[config.mk]
export PLATFORM = asap7
export DESIGN_NAME = sdr_port_sched
export DESIGN_NICKNAME = d
export VERILOG_FILES = /design/src/rtl/sdr_port_sched.sv
export SDC_FILE = /design/constraint.sdc
export NUM_CORES = 1
export LEC_CHECK = 0
export BUFFER_PORTS_ARGS = -buffer_cell BUFx2_ASAP7_75t_R
export CAP_MARGIN = 25
export CORE_ASPECT_RATIO = 0.9
export CORE_MARGIN = 1
export CORE_UTILIZATION = 55
export CORNER = TC
export DETAILED_ROUTE_END_ITERATION = 12
export GPL_TIMING_DRIVEN = 1
export PLACE_DENSITY_LB_ADDON = 0.2
export SYNTH_ARGS = -nofsm -noshare
export SYNTH_HDL_FRONTEND = slang
export SYNTH_SLANG_ARGS = --single-unit
[constraint.sdc]
# times in ps, capacitances in fF
create_clock -name sdram_clk -period 420 [get_ports sdram_clk]
set_clock_uncertainty 10 [all_clocks]
set_input_delay 42 -clock sdram_clk [delete_from_list [all_inputs] [get_ports sdram_clk]]
set_output_delay 42 -clock sdram_clk [all_outputs]
set_load 2 [all_outputs]
[src/rtl/sdr_port_sched.sv]
// Round-robin port scheduler and auto-refresh timer in front of the SDR SDRAM
// command FSM; a refresh is only requested at an IDLE decision point.
module sdr_port_sched #(
    parameter int nr_of_ports = 4,
    parameter int rfr_length  = 390
) (
    input  logic                   sdram_clk,
    input  logic                   sdram_rst,
    input  logic [nr_of_ports-1:0] req_i,
    input  logic                   fsm_state_idle,
    input  logic                   fsm_cmd_aref,
    output logic [nr_of_ports-1:0] sel_o,
    output logic                   fifo_empty_o,
    output logic                   refresh_req_o,
    output logic                   rfr_miss_o
);

    localparam int          IW         = $clog2(nr_of_ports);
    localparam logic [15:0] RFR_RELOAD = 16'(rfr_length - 1);
    localparam logic [IW:0] NP         = (IW + 1)'(nr_of_ports);

    typedef enum logic [2:0] {
        ST_INIT,
        ST_IDLE,
        ST_GRANT,
        ST_BUSY,
        ST_RFR,
        ST_RFRW
    } state_t;

    state_t                 state_q, state_d;
    logic [nr_of_ports-1:0] sel_q, sel_d, win_oh;
    logic [IW-1:0]          last_q, last_d, win_idx, sel_idx;
    logic [IW:0]            pos;
    logic [15:0]            cnt_q, cnt_d;
    logic                   rfr_pend_q, rfr_pend_d;
    logic                   rfr_miss_q, rfr_miss_d;
    logic                   refresh_req_q, refresh_req_d;
    logic                   expire, pend_clr;

    // Walk offsets from farthest to nearest so the port right after last wins.
    always_comb begin
        win_idx = '0;
        pos     = '0;
        for (int k = nr_of_ports; k >= 1; k--) begin
            pos = {1'b0, last_q} + (IW + 1)'(k);
            if (pos >= NP) begin
                pos = pos - NP;
            end
            if (req_i[pos[IW-1:0]]) begin
                win_idx = pos[IW-1:0];
            end
        end
    end

    generate
        for (genvar gi = 0; gi < nr_of_ports; gi++) begin : g_win_oh
            assign win_oh[gi] = (win_idx == IW'(gi));
        end
    endgenerate

    always_comb begin
        sel_idx = '0;
        for (int j = 0; j < nr_of_ports; j++) begin
            if (sel_q[j]) begin
                sel_idx = IW'(j);
            end
        end
    end

    // An expiry that coincides with the ack keeps the new request pending.
    always_comb begin
        expire     = (cnt_q == 16'd0);
        cnt_d      = expire ? RFR_RELOAD : cnt_q - 16'd1;
        pend_clr   = (state_q == ST_RFR) && fsm_cmd_aref;
        rfr_pend_d = rfr_pend_q;
        rfr_miss_d = rfr_miss_q;
        if (expire) begin
            rfr_pend_d = 1'b1;
            if (rfr_pend_q && !pend_clr) begin
                rfr_miss_d = 1'b1;
            end
        end else if (pend_clr) begin
            rfr_pend_d = 1'b0;
        end
    end

    always_comb begin
        state_d       = state_q;
        sel_d         = sel_q;
        last_d        = last_q;
        refresh_req_d = refresh_req_q;
        case (state_q)
            ST_INIT: begin
                if (fsm_state_idle) begin
                    state_d = ST_IDLE;
                end
            end
            ST_IDLE: begin
                if (rfr_pend_q) begin
                    state_d       = ST_RFR;
                    refresh_req_d = 1'b1;
                end else if (|req_i) begin
                    state_d = ST_GRANT;
                    sel_d   = win_oh;
                end
            end
            ST_GRANT: begin
                if (!fsm_state_idle) begin
                    state_d = ST_BUSY;
                end
            end
            ST_BUSY: begin
                if (fsm_state_idle) begin
                    state_d = ST_IDLE;
                    last_d  = sel_idx;
                    sel_d   = '0;
                end
            end
            ST_RFR: begin
                if (fsm_cmd_aref) begin
                    state_d       = ST_RFRW;
                    refresh_req_d = 1'b0;
                end
            end
            ST_RFRW: begin
                if (fsm_state_idle) begin
                    state_d = ST_IDLE;
                end
            end
            default: begin
                state_d       = ST_INIT;
                sel_d         = '0;
                refresh_req_d = 1'b0;
            end
        endcase
    end

    always_ff @(posedge sdram_clk or posedge sdram_rst) begin
        if (sdram_rst) begin
            state_q       <= ST_INIT;
            sel_q         <= '0;
            last_q        <= IW'(nr_of_ports - 1);
            cnt_q         <= RFR_RELOAD;
            rfr_pend_q    <= 1'b0;
            rfr_miss_q    <= 1'b0;
            refresh_req_q <= 1'b0;
        end else begin
            state_q       <= state_d;
            sel_q         <= sel_d;
            last_q        <= last_d;
            cnt_q         <= cnt_d;
            rfr_pend_q    <= rfr_pend_d;
            rfr_miss_q    <= rfr_miss_d;
            refresh_req_q <= refresh_req_d;
        end
    end

    assign sel_o         = sel_q;
    assign fifo_empty_o  = ~|(req_i & sel_q);
    assign refresh_req_o = refresh_req_q;
    assign rfr_miss_o    = rfr_miss_q;

endmodule

After elaboration in Yosys (flattened, before gate mapping)
Index checks and enable logic that the tools add are counted. Widths: inputs -> output; s select.

Register bits after elaboration: 28. Bits of input ports: 8. Output and inout bits: 7. Word-level logic and storage cells: 96.

Add/subtract/negate cells: 9. $lt $le $gt $ge: 8. Equal/unequal tests: 16. Multiplexer cells: 35. Bitwise gates (word level): 3. Reductions and logical operators: 18.

Operator list (number): $mux 2 (10); $logic_not 16->1 (1); $mux 16 (1); $reduce_or 4->1 (4); $sub 16x1->16 const B (1); $mux 3 (5); $ge 3x3->1 const B (4); $lt 2x3->1 const B (4); $mux 4 (3); $ne 2x2->1 const B (6); $pmux 3 s4 (1); $pmux 4 s3 (1); $mux 1 (9); $bmux 1 s2 (4); $reduce_and 4->1 (2); $sub 2x1->2 const B (4); $add 2x2->3 const B (2); $eq 3x2->1 const B (2); $eq 3x3->1 const B (2); $and 4x4->4 (1); $eq 2x2->1 const B (2); $reduce_and 2->1 (2); $add 2x1->3 const B (1); $add 2x3->3 const B (1); other kinds (13) (16).

Logic depth before layout (Yosys ltp)
Gate-level depths: netlist of run 1.

Depth after elaboration: 13. Gate-level depth with buffers: 6. Depth with buffers taken out: 5.

Least setup slack after synthesis of run 1
OpenSTA, ideal clock, no wires.

Path type: flip-flop to flip-flop. From: register cnt_q[0]. To: register rfr_miss_q, in the netlist rfr_miss_o. Library setup time: 26.8 ps. Data arrival time: 240.4 ps. Required time: 383.2 ps. Slack: 142.8 ps. Stages on the path, launching flop included: 6. Path buffers: 0. Cell sequence: DFFASRHQNx1 -> AND5x2 -> AND3x1 -> AND5x1 -> NAND3x1 -> OAI21x1.

Longest elaborated chain between the ends: 2.

Ends and longest elaborated chain: start: declaration (line 35) `logic [15:0] cnt_q, cnt_d;`; start signal: assignment (line 152) `cnt_q <= cnt_d;`; $logic_not 16->1 (line 73) `expire = (cnt_q == 16'd0);`; $reduce_and 2->1 (no source line); end signal: assignment (line 154) `rfr_miss_q <= rfr_miss_d;`; end: declaration (line 37) `logic rfr_miss_q, rfr_miss_d;`.

Every way passes these cells. A chain may end at the register's enable or synchronous reset.

Worst setup path in the final report of run 1
From: register cnt_q[1]. To: register rfr_miss_q, in the netlist rfr_miss_o.

The elaborated chain is that of the path after synthesis.

==> flow_summary.json, run 1 <==
{
  "drv_cap": 0,
  "die-area_um2": 70.78,
  "synth_top_area_share_pct": 46.94,
  "p_leak_nw": 18.05,
  "place_congestion": 0.5257,
  "crit_arrival_ps": 320,
  "final_cell_count_no_fill": 236,
  "min_path_cells": 3,
  "fillers": 202,
  "fin_nets": 201,
  "grt_use_total_pct": 6.712,
  "fin_hold_ws_ps": 2.314,
  "area.sequential_um2": 10.61,
  "ir_drop_uv": 2505,
  "relSlewSlack_pct": 43.87,
  "hpwl_um": 284.9,
  "path_clk_slew_ps": 51,
  "reg2reg_from": "cnt_q[1]",
  "core_um2": 39.77,
  "die_h_um": 8.082,
  "route.detailed.drc": 0,
  "finalCriticalPeriod_ps": 297.3,
  "reg2reg_slack_ps": 123,
  "crit_buf_inv": 0,
  "hold_buffers": 0,
  "utilization_pct": 66.02,
  "cts_setup_buffers": 0,
  "routed_wl_um": 368,
  "tritoncts": "built",
  "hold_viol": 0,
  "critPathLaunch": "cnt_q[1]",
  "setup_viol": 0,
  "cp_slowest_cell": "DFFASRHQNx1",
  "reg2regPathDepth": 5,
  "finalSetupTns_ps": 0,
  "ys_types": 30,
  "first_global_vias": 1412,
  "async_flop_share_pct": 100.0,
  "io_pins": 15,
  "die_w_um": 8.758,
  "dp_slack_ps": 129.2,
  "comb_power_share_pct": 45.1,
  "overflow": 0,
  "holdPathEnd": "state_q[2]",
  "synth_area_um2": 22.61,
  "drt-wirelength-per-cell_um": 1.559,
  "p_per_area_nw_per_um2": 9138,
  "ctsHtreeMaxLevel": 1,
  "multiInputGateArea_um2": 10.82,
  "worstPathCellList": "AND5x2, AND3x1, AND5x1, NAND3x1, OAI21x1",
  "seq_power_share_pct": 41.6,
  "final_layout_size_suffix_gt1_share_pct": 25.52,
  "initialDrtViolationCount": 26,
  "internal-power_uw": 138.4,
  "synth_seq_area_share_pct": 46.94,
  "worstMarginPinSlew_ps": 179.6,
  "grt_pass1_wl_um": 624,
  "netSwitchingPower_uw": 101.5,
  "synth_seq_cells": 28,
  "slowest_delay_ps": 80,
  "p_sw_share_pct": 42.30,
  "cts_resized": 0,
  "initial_core_util_pct": 56.86,
  "synth_top_cell_by_area": "DFFASRHQNx1",
  "cp.required_ps": 442,
  "cp_max_fo": 6,
  "pwr-share-clk_pct": 13.3,
  "slew_viol_final": 0,
  "cp-start-kind": "flop",
  "row_count": 22,
  "synthCells": 149,
  "vias": 1529,
  "cts-buffers-inserted": 3,
  "numPortBuffers": 14,
  "hold_class": "in -> reg",
  "placed_area_um2": 25.97,
  "ant_nets": 0,
  "total_power_uw": 239.9,
  "fin_area_um2": 26.26,
  "root_buffer": "BUFx2",
  "max_freq_mhz": 3363,
  "yosys-top-cells-area": "DFFASRHQNx1, OA21x2, AND3x1",
  "drtPass1Iterations": 2,
  "r2r_end": "rfr_miss_o",
  "worstSetupEndpointType": "flop",
  "vias_per_cell": 6.479,
  "grt_max_degree": 20,
  "final_cell_mix": "DFFASRHQNx1, TIEHIx1, INVx1",
  "status": "completed",
  "n_antenna_cell": 0,
  "cpLargestDelayFamily": "simple AND/OR/NAND/NOR gates",
  "crit_type": "reg -> reg",
  "synth_flop_cell": "DFFASRHQNx1",
  "avgSynthCellArea_um2": 0.1518,
  "worstHoldStart": "fsm_state_idle",
  "cts_buffer_depth": 2,
  "clk_latency_ps": 55,
  "area_growth_pct": 16.12,
  "dp_cells": 232,
  "fin_crit_sh_pct": 70.79,
  "cts_num_sinks": 28,
  "rsz0062_at_grt": "false",
  "worst_slack_ps": 122.7,
  "yosysWarnings": 1
}
-- registers in the layout, summed over array words and instances (netlist names) --
| name | cells |
|---|---|
| last_q | 2 |
| sel_o | 4 |
| state_q | 3 |
| rfr_miss_o | 1 |
| cnt_q | 16 |
| refresh_req_o | 1 |
| rfr_pend_q | 1 |
-- worst min-delay path, stage by stage --
cell	delay, ps
BUFx2	15
AO21x1	20
AOI21x1	9
-- cell type report --
| cell class | instances | area share [%] |
|---|---|---|
| sequential | 28 | 40.42 |
| tie | 28 | 4.664 |
| clock buffer | 3 | 0.8329 |
| multi-input combinational | 96 | 41.20 |
| tap | 44 | 4.886 |
| inverter | 21 | 3.498 |
| clock inverter | 1 | 0.2776 |
| timing repair buffer | 15 | 4.220 |
-- power by group through the flow --
stage                     clock network [mW]  registers (mW)  logic (mW)
after global routing                  0.0349           0.101       0.114
after detailed placement                   0           0.102       0.107
after floorplan                            0          0.0896       0.103
after global placement                     0           0.101       0.105
after CTS                             0.0333          0.0996       0.108
final                                 0.0319          0.0998       0.108
-- how the worst max path moves through the flow --
stage / slack [ps] / cells past startpoint / to
final: 123 / 5 / rfr_miss_o
after global routing: 115 / 5 / rfr_miss_o
after CTS: 124 / 5 / rfr_miss_o
after detailed placement: 129 / 5 / rfr_miss_o
after global placement: 134 / 5 / rfr_miss_o
after floorplan: 143 / 5 / rfr_miss_o
-- per-layer routing --
layer  up-vias  wire length (um)  GRT usage [%]
M3          87               172          12.45
M2         852               153          16.89
M6           0                 0              0
M1         578                 -              -
M5           0                 8          1.751
M4          12                34          1.867
M7           -                 0              0
-- logic make-up after synthesis --
family	after synthesis	synth area share, %
simple gates	48	21.66
compound gates	40	20.50
flops	28	46.94
buf+inv	24	5.029
xor+xnor	8	5.674
other cells	1	0.1934
-- cell usage after synthesis, types with 2 or more instances --
library cell   n
OR4x1          4
OR3x1          4
AND5x2         2
AO21x1         9
AND4x1         3
AOI21x1        5
OAI21x1        3
AND3x1        12
AOI221x1       2
BUFx2          3
OA21x2        11
XNOR2x2        3
OAI22x1        2
XOR2x2         5
NOR2x1         8
DFFASRHQNx1   28
INVx1         21
AND2x2         5
AO22x1         3
AO221x1        2
NAND2x1        5
Power figures use the tool's default switching activity.
==> run 2: changes to the inputs <==
==> constraint.sdc (replaced) <==
# times in ps, capacitances in fF
create_clock -name sdram_clk -period 290 [get_ports sdram_clk]
set_clock_uncertainty 10 [all_clocks]
set_input_delay 29 -clock sdram_clk [delete_from_list [all_inputs] [get_ports sdram_clk]]
set_output_delay 29 -clock sdram_clk [all_outputs]
set_load 2 [all_outputs]
==> flow_summary.json, run 2 (synthesis gave the netlist of run 1 again) <==
{
  "final_cell_mix": "DFFASRHQNx1, TIEHIx1, INVx1",
  "cts-buffers-inserted": 3,
  "dp_cells": 240,
  "crit_arrival_ps": 321,
  "cpLargestDelayFamily": "simple AND/OR/NAND/NOR gates",
  "hpwl_um": 314.3,
  "hold_viol": 0,
  "dp_slack_ps": 12.11,
  "finalCriticalPeriod_ps": 279.7,
  "cp_max_fo": 6,
  "reg2regPathDepth": 5,
  "numPortBuffers": 14,
  "cp_slowest_cell": "DFFASRHQNx1",
  "worstSetupEndpointType": "flop",
  "fin_crit_sh_pct": 96.46,
  "crit_buf_inv": 0,
  "clk_latency_ps": 53,
  "hold_class": "in -> reg",
  "die_w_um": 8.758,
  "initialDrtViolationCount": 29,
  "vias_per_cell": 6.339,
  "finalSetupTns_ps": 0,
  "route.detailed.drc": 0,
  "p_leak_nw": 19.81,
  "cp.required_ps": 332,
  "cp-start-kind": "flop",
  "grt_pass1_wl_um": 677,
  "io_pins": 15,
  "overflow": 0,
  "rsz0062_at_grt": "false",
  "final_cell_count_no_fill": 248,
  "tritoncts": "built",
  "core_um2": 39.77,
  "die_h_um": 8.082,
  "cp_common_cell": "AND5x2",
  "die-area_um2": 70.78,
  "ctsHtreeMaxLevel": 1,
  "row_count": 22,
  "slew_viol_final": 0,
  "ant_nets": 0,
  "initial_core_util_pct": 56.86,
  "cts_num_sinks": 28,
  "place_congestion": 0.5388,
  "area_growth_pct": 20.57,
  "slowest_delay_ps": 70,
  "cp.depth": 5,
  "n_antenna_cell": 0,
  "ir_drop_uv": 3854,
  "worstPathCellList": "AND5x2, AND2x4, AND4x2, AND5x2, NOR2x1",
  "routed_wl_um": 391,
  "relSlewSlack_pct": 50.19,
  "drt-wirelength-per-cell_um": 1.577,
  "min_path_cells": 4,
  "worst_slack_ps": 10.26,
  "p_per_area_nw_per_um2": 13180,
  "drtPass1Iterations": 4,
  "first_global_vias": 1535,
  "path_clk_slew_ps": 49,
  "largest_reg_flops": 16,
  "vias": 1572,
  "max_freq_mhz": 3575,
  "drv_cap": 0,
  "fin_nets": 213,
  "root_buffer": "BUFx2",
  "grt_max_degree": 18,
  "grt_use_total_pct": 7.301,
  "crit_type": "reg -> reg",
  "cts_resized": 0,
  "final_layout_size_suffix_gt1_share_pct": 29.90,
  "worstMarginPinSlew_ps": 159.4,
  "setup_viol": 0,
  "largest_register": "cnt_q",
  "cts_buffer_depth": 2,
  "status": "completed",
  "total_power_uw": 359.4
}
run 2: cell type report:
type,count,area [um2]
Clock buffer,3,0.2187
Clock inverter,1,0.07290
Fill cell,211,12.51
Inverter,21,0.9185
Multi-Input combinational cell,96,10.82
Sequential cell,28,10.61
Tap cell,44,1.283
Tie cell,28,1.225
Timing Repair Buffer,27,2.114
run 2: worst paths after layout:
kind | from | end | slack, ps
setup / recovery | cnt_q[2] | cnt_q[5] | 10
hold / removal | fsm_state_idle | state_q[2] | 2
setup reg to reg | cnt_q[2] | cnt_q[5] | 10
hold reg to reg | rfr_miss_o | rfr_miss_o | 43
max in group asynchronous | sdram_rst | cnt_q[14] | 164
min in group asynchronous | sdram_rst | sel_o[1] | 12
run 2: metrics by stage:
stage          hold slack [ps]  utilization, %  area, um2
2_1_floorplan            31.72               -      23.79
3_3_place_gp             45.60           67.05      26.67
3_5_place_dp             46.18           67.05      26.67
4_1_cts                  2.040           68.33      27.18
5_1_grt                  2.269           68.55      27.26
6_report                 1.811           68.55      27.26
run 2: where the power goes:
part	leakage (nW)	total (mW)	internal, mW	switching, mW
clock network	0.281	0.0472	0.0123	0.0348
logic	14.9	0.174	0.0826	0.0916
registers	4.61	0.138	0.113	0.0248
total	19.8	0.359	0.208	0.151
run 2: worst register-to-register path, delay by kind of cell, from the launching register on:
kind	cells	stage delay [ps]
flops	1	70
simple gates	5	199
run 2: repair_timing:
action	CTS	global route
endpoints found under the setup margin	0	2
hold buffers	3	0
setup buffers	0	1
endpoints found under the hold margin	13	0
run 2: routing by layer:
metal | track usage [%] | wire length [um] | up-vias | part of all wire (%)
M5 | 2.114 | 9 | 0 | 2.3
M3 | 15.53 | 204 | 91 | 52
M7 | 0 | 0 | - | 0
M1 | - | - | 602 | -
M6 | 0 | 0 | 0 | 0
M2 | 16.31 | 152 | 861 | 39
M4 | 1.517 | 26 | 18 | 6.6
==> run 3: changes to the inputs <==
--- a/config.mk
+++ b/config.mk
@@ -13,7 +13,7 @@
 export CORNER = TC
 export DETAILED_ROUTE_END_ITERATION = 12
 export GPL_TIMING_DRIVEN = 1
-export PLACE_DENSITY_LB_ADDON = 0.2
+export PLACE_DENSITY = 0.76
 export SYNTH_ARGS = -nofsm -noshare
 export SYNTH_HDL_FRONTEND = slang
 export SYNTH_SLANG_ARGS = --single-unit
==> flow_summary.json, run 3 (synthesis gave the netlist of run 1 again) <==
{
  "cp_slowest_cell": "DFFASRHQNx1",
  "hpwl_um": 312.5,
  "max_freq_mhz": 3530,
  "cp_common_cell": "AND3x1",
  "crit_buf_inv": 0,
  "reg2reg_slack_ps": 7,
  "finalCriticalPeriod_ps": 283.3,
  "grt_pass1_wl_um": 650,
  "drt-wirelength-per-cell_um": 1.602,
  "n_antenna_cell": 0,
  "worstSetupEndpointType": "flop",
  "cp_max_fo": 6,
  "numPortBuffers": 14,
  "row_count": 22,
  "grt_use_total_pct": 6.997,
  "cp-start-kind": "flop",
  "clk_latency_ps": 53,
  "final_cell_mix": "DFFASRHQNx1, TIEHIx1, INVx1",
  "crit_type": "reg -> reg",
  "worstMarginPinSlew_ps": 132.8,
  "die_h_um": 8.082,
  "initial_core_util_pct": 56.86,
  "largest_register": "cnt_q",
  "p_leak_nw": 20.07,
  "drtPass1Iterations": 2,
  "place_congestion": 0.5586,
  "initialDrtViolationCount": 17,
  "cpLargestDelayFamily": "simple AND/OR/NAND/NOR gates",
  "overflow": 0,
  "vias": 1628,
  "cts-buffers-inserted": 3,
  "crit_arrival_ps": 316,
  "fin_hold_ws_ps": 2.450,
  "vias_per_cell": 6.538,
  "relSlewSlack_pct": 58.49,
  "finalSetupTns_ps": 0,
  "p_per_area_nw_per_um2": 13080,
  "core_um2": 39.77,
  "final_layout_size_suffix_gt1_share_pct": 30.73,
  "ir_drop_uv": 3340,
  "setup_viol": 0,
  "status": "completed",
  "io_pins": 15,
  "cp.required_ps": 323,
  "root_buffer": "BUFx2",
  "hold_class": "in -> reg",
  "final_cell_count_no_fill": 249,
  "hold_viol": 0,
  "routed_wl_um": 399,
  "slowest_delay_ps": 72,
  "worstPathCellList": "AND5x2, AND3x1, AND5x1, AND3x1, AO21x1",
  "route.detailed.drc": 0,
  "grt_max_degree": 17,
  "die_w_um": 8.758,
  "largest_reg_flops": 16,
  "drv_cap": 0,
  "cts_num_sinks": 28,
  "ctsHtreeMaxLevel": 1,
  "fin_crit_sh_pct": 97.69,
  "tritoncts": "built",
  "fin_nets": 214,
  "cts_buffer_depth": 2,
  "ant_nets": 0,
  "die-area_um2": 70.78,
  "slew_viol_final": 0,
  "dp_cells": 241,
  "area_growth_pct": 21.53,
  "path_clk_slew_ps": 51,
  "first_global_vias": 1432
}
## run 3: cell count changes in the layout (fill, tap and decap cells not counted), sizes merged
cell / delta
BUF: +1
## run 3: path summary, 6_finish.rpt
path | startpoint | endpoint | depth (start not counted)
min in group asynchronous | sdram_rst | cnt_q[3] | 3
worst max register to register | cnt_q[2] | cnt_q[14] | 5
worst max-delay path | cnt_q[2] | cnt_q[14] | 5
worst min-delay path | fsm_state_idle | state_q[2] | 4
max in group asynchronous | sdram_rst | rfr_pend_q | 4
worst min register to register | sel_o[0] | sel_o[0] | 1
## run 3: stage by stage
step | util (%) | power, mW | instance area (um2) | setup slack [ps]
2_1_floorplan | - | 0.2796 | 23.79 | 12.76
3_3_place_gp | 67.27 | 0.3079 | 26.75 | 17.13
3_5_place_dp | 67.27 | 0.3124 | 26.75 | 9.961
4_1_cts | 68.55 | 0.3580 | 27.26 | 3.113
5_1_grt | 69.10 | 0.3716 | 27.48 | -0.6336
6_report | 69.10 | 0.3594 | 27.48 | 6.709
## run 3: layout make-up
type | count | area [um2]
clock buffers | 3 | 0.2187
fillers | 201 | 12.29
clock inverters | 1 | 0.07290
well taps | 44 | 1.283
multi-input cells | 96 | 10.95
repair buffers | 28 | 2.202
flip-flops and latches | 28 | 10.61
inverters | 21 | 0.9185
tie cells | 28 | 1.225
## run 3: routing by layer
| layer | GRT usage (%) | up-vias | routed length, um |
|---|---|---|---|
| M1 | - | 603 | - |
| M2 | 17.31 | 899 | 150 |
| M3 | 13.25 | 114 | 196 |
| M4 | 1.459 | 12 | 37 |
| M5 | 2.355 | 0 | 14 |
| M6 | 0 | 0 | 0 |
| M7 | 0 | - | 0 |
## run 3: repair_timing
item / in CTS / in global routing
setup buffers: 0 / 1
hold buffers: 3 / 0
setup endpoints to repair: 0 / 2
resized for setup: 0 / 1
endpoints found under the hold margin: 8 / 0
## run 3: report_power, final
group | internal (mW) | total, mW | leakage (nW) | switching [mW]
registers | 0.113 | 0.138 | 4.61 | 0.0246
clock network | 0.0123 | 0.0472 | 0.281 | 0.0349
logic | 0.0829 | 0.174 | 15.2 | 0.0916
## run 3: worst register-to-register path, stage by stage, from the launching register on
cell,delay [ps]
DFFASRHQNx1,72
AND5x2,53
AND3x1,35
AND5x1,56
AND3x1,30
AO21x1,17
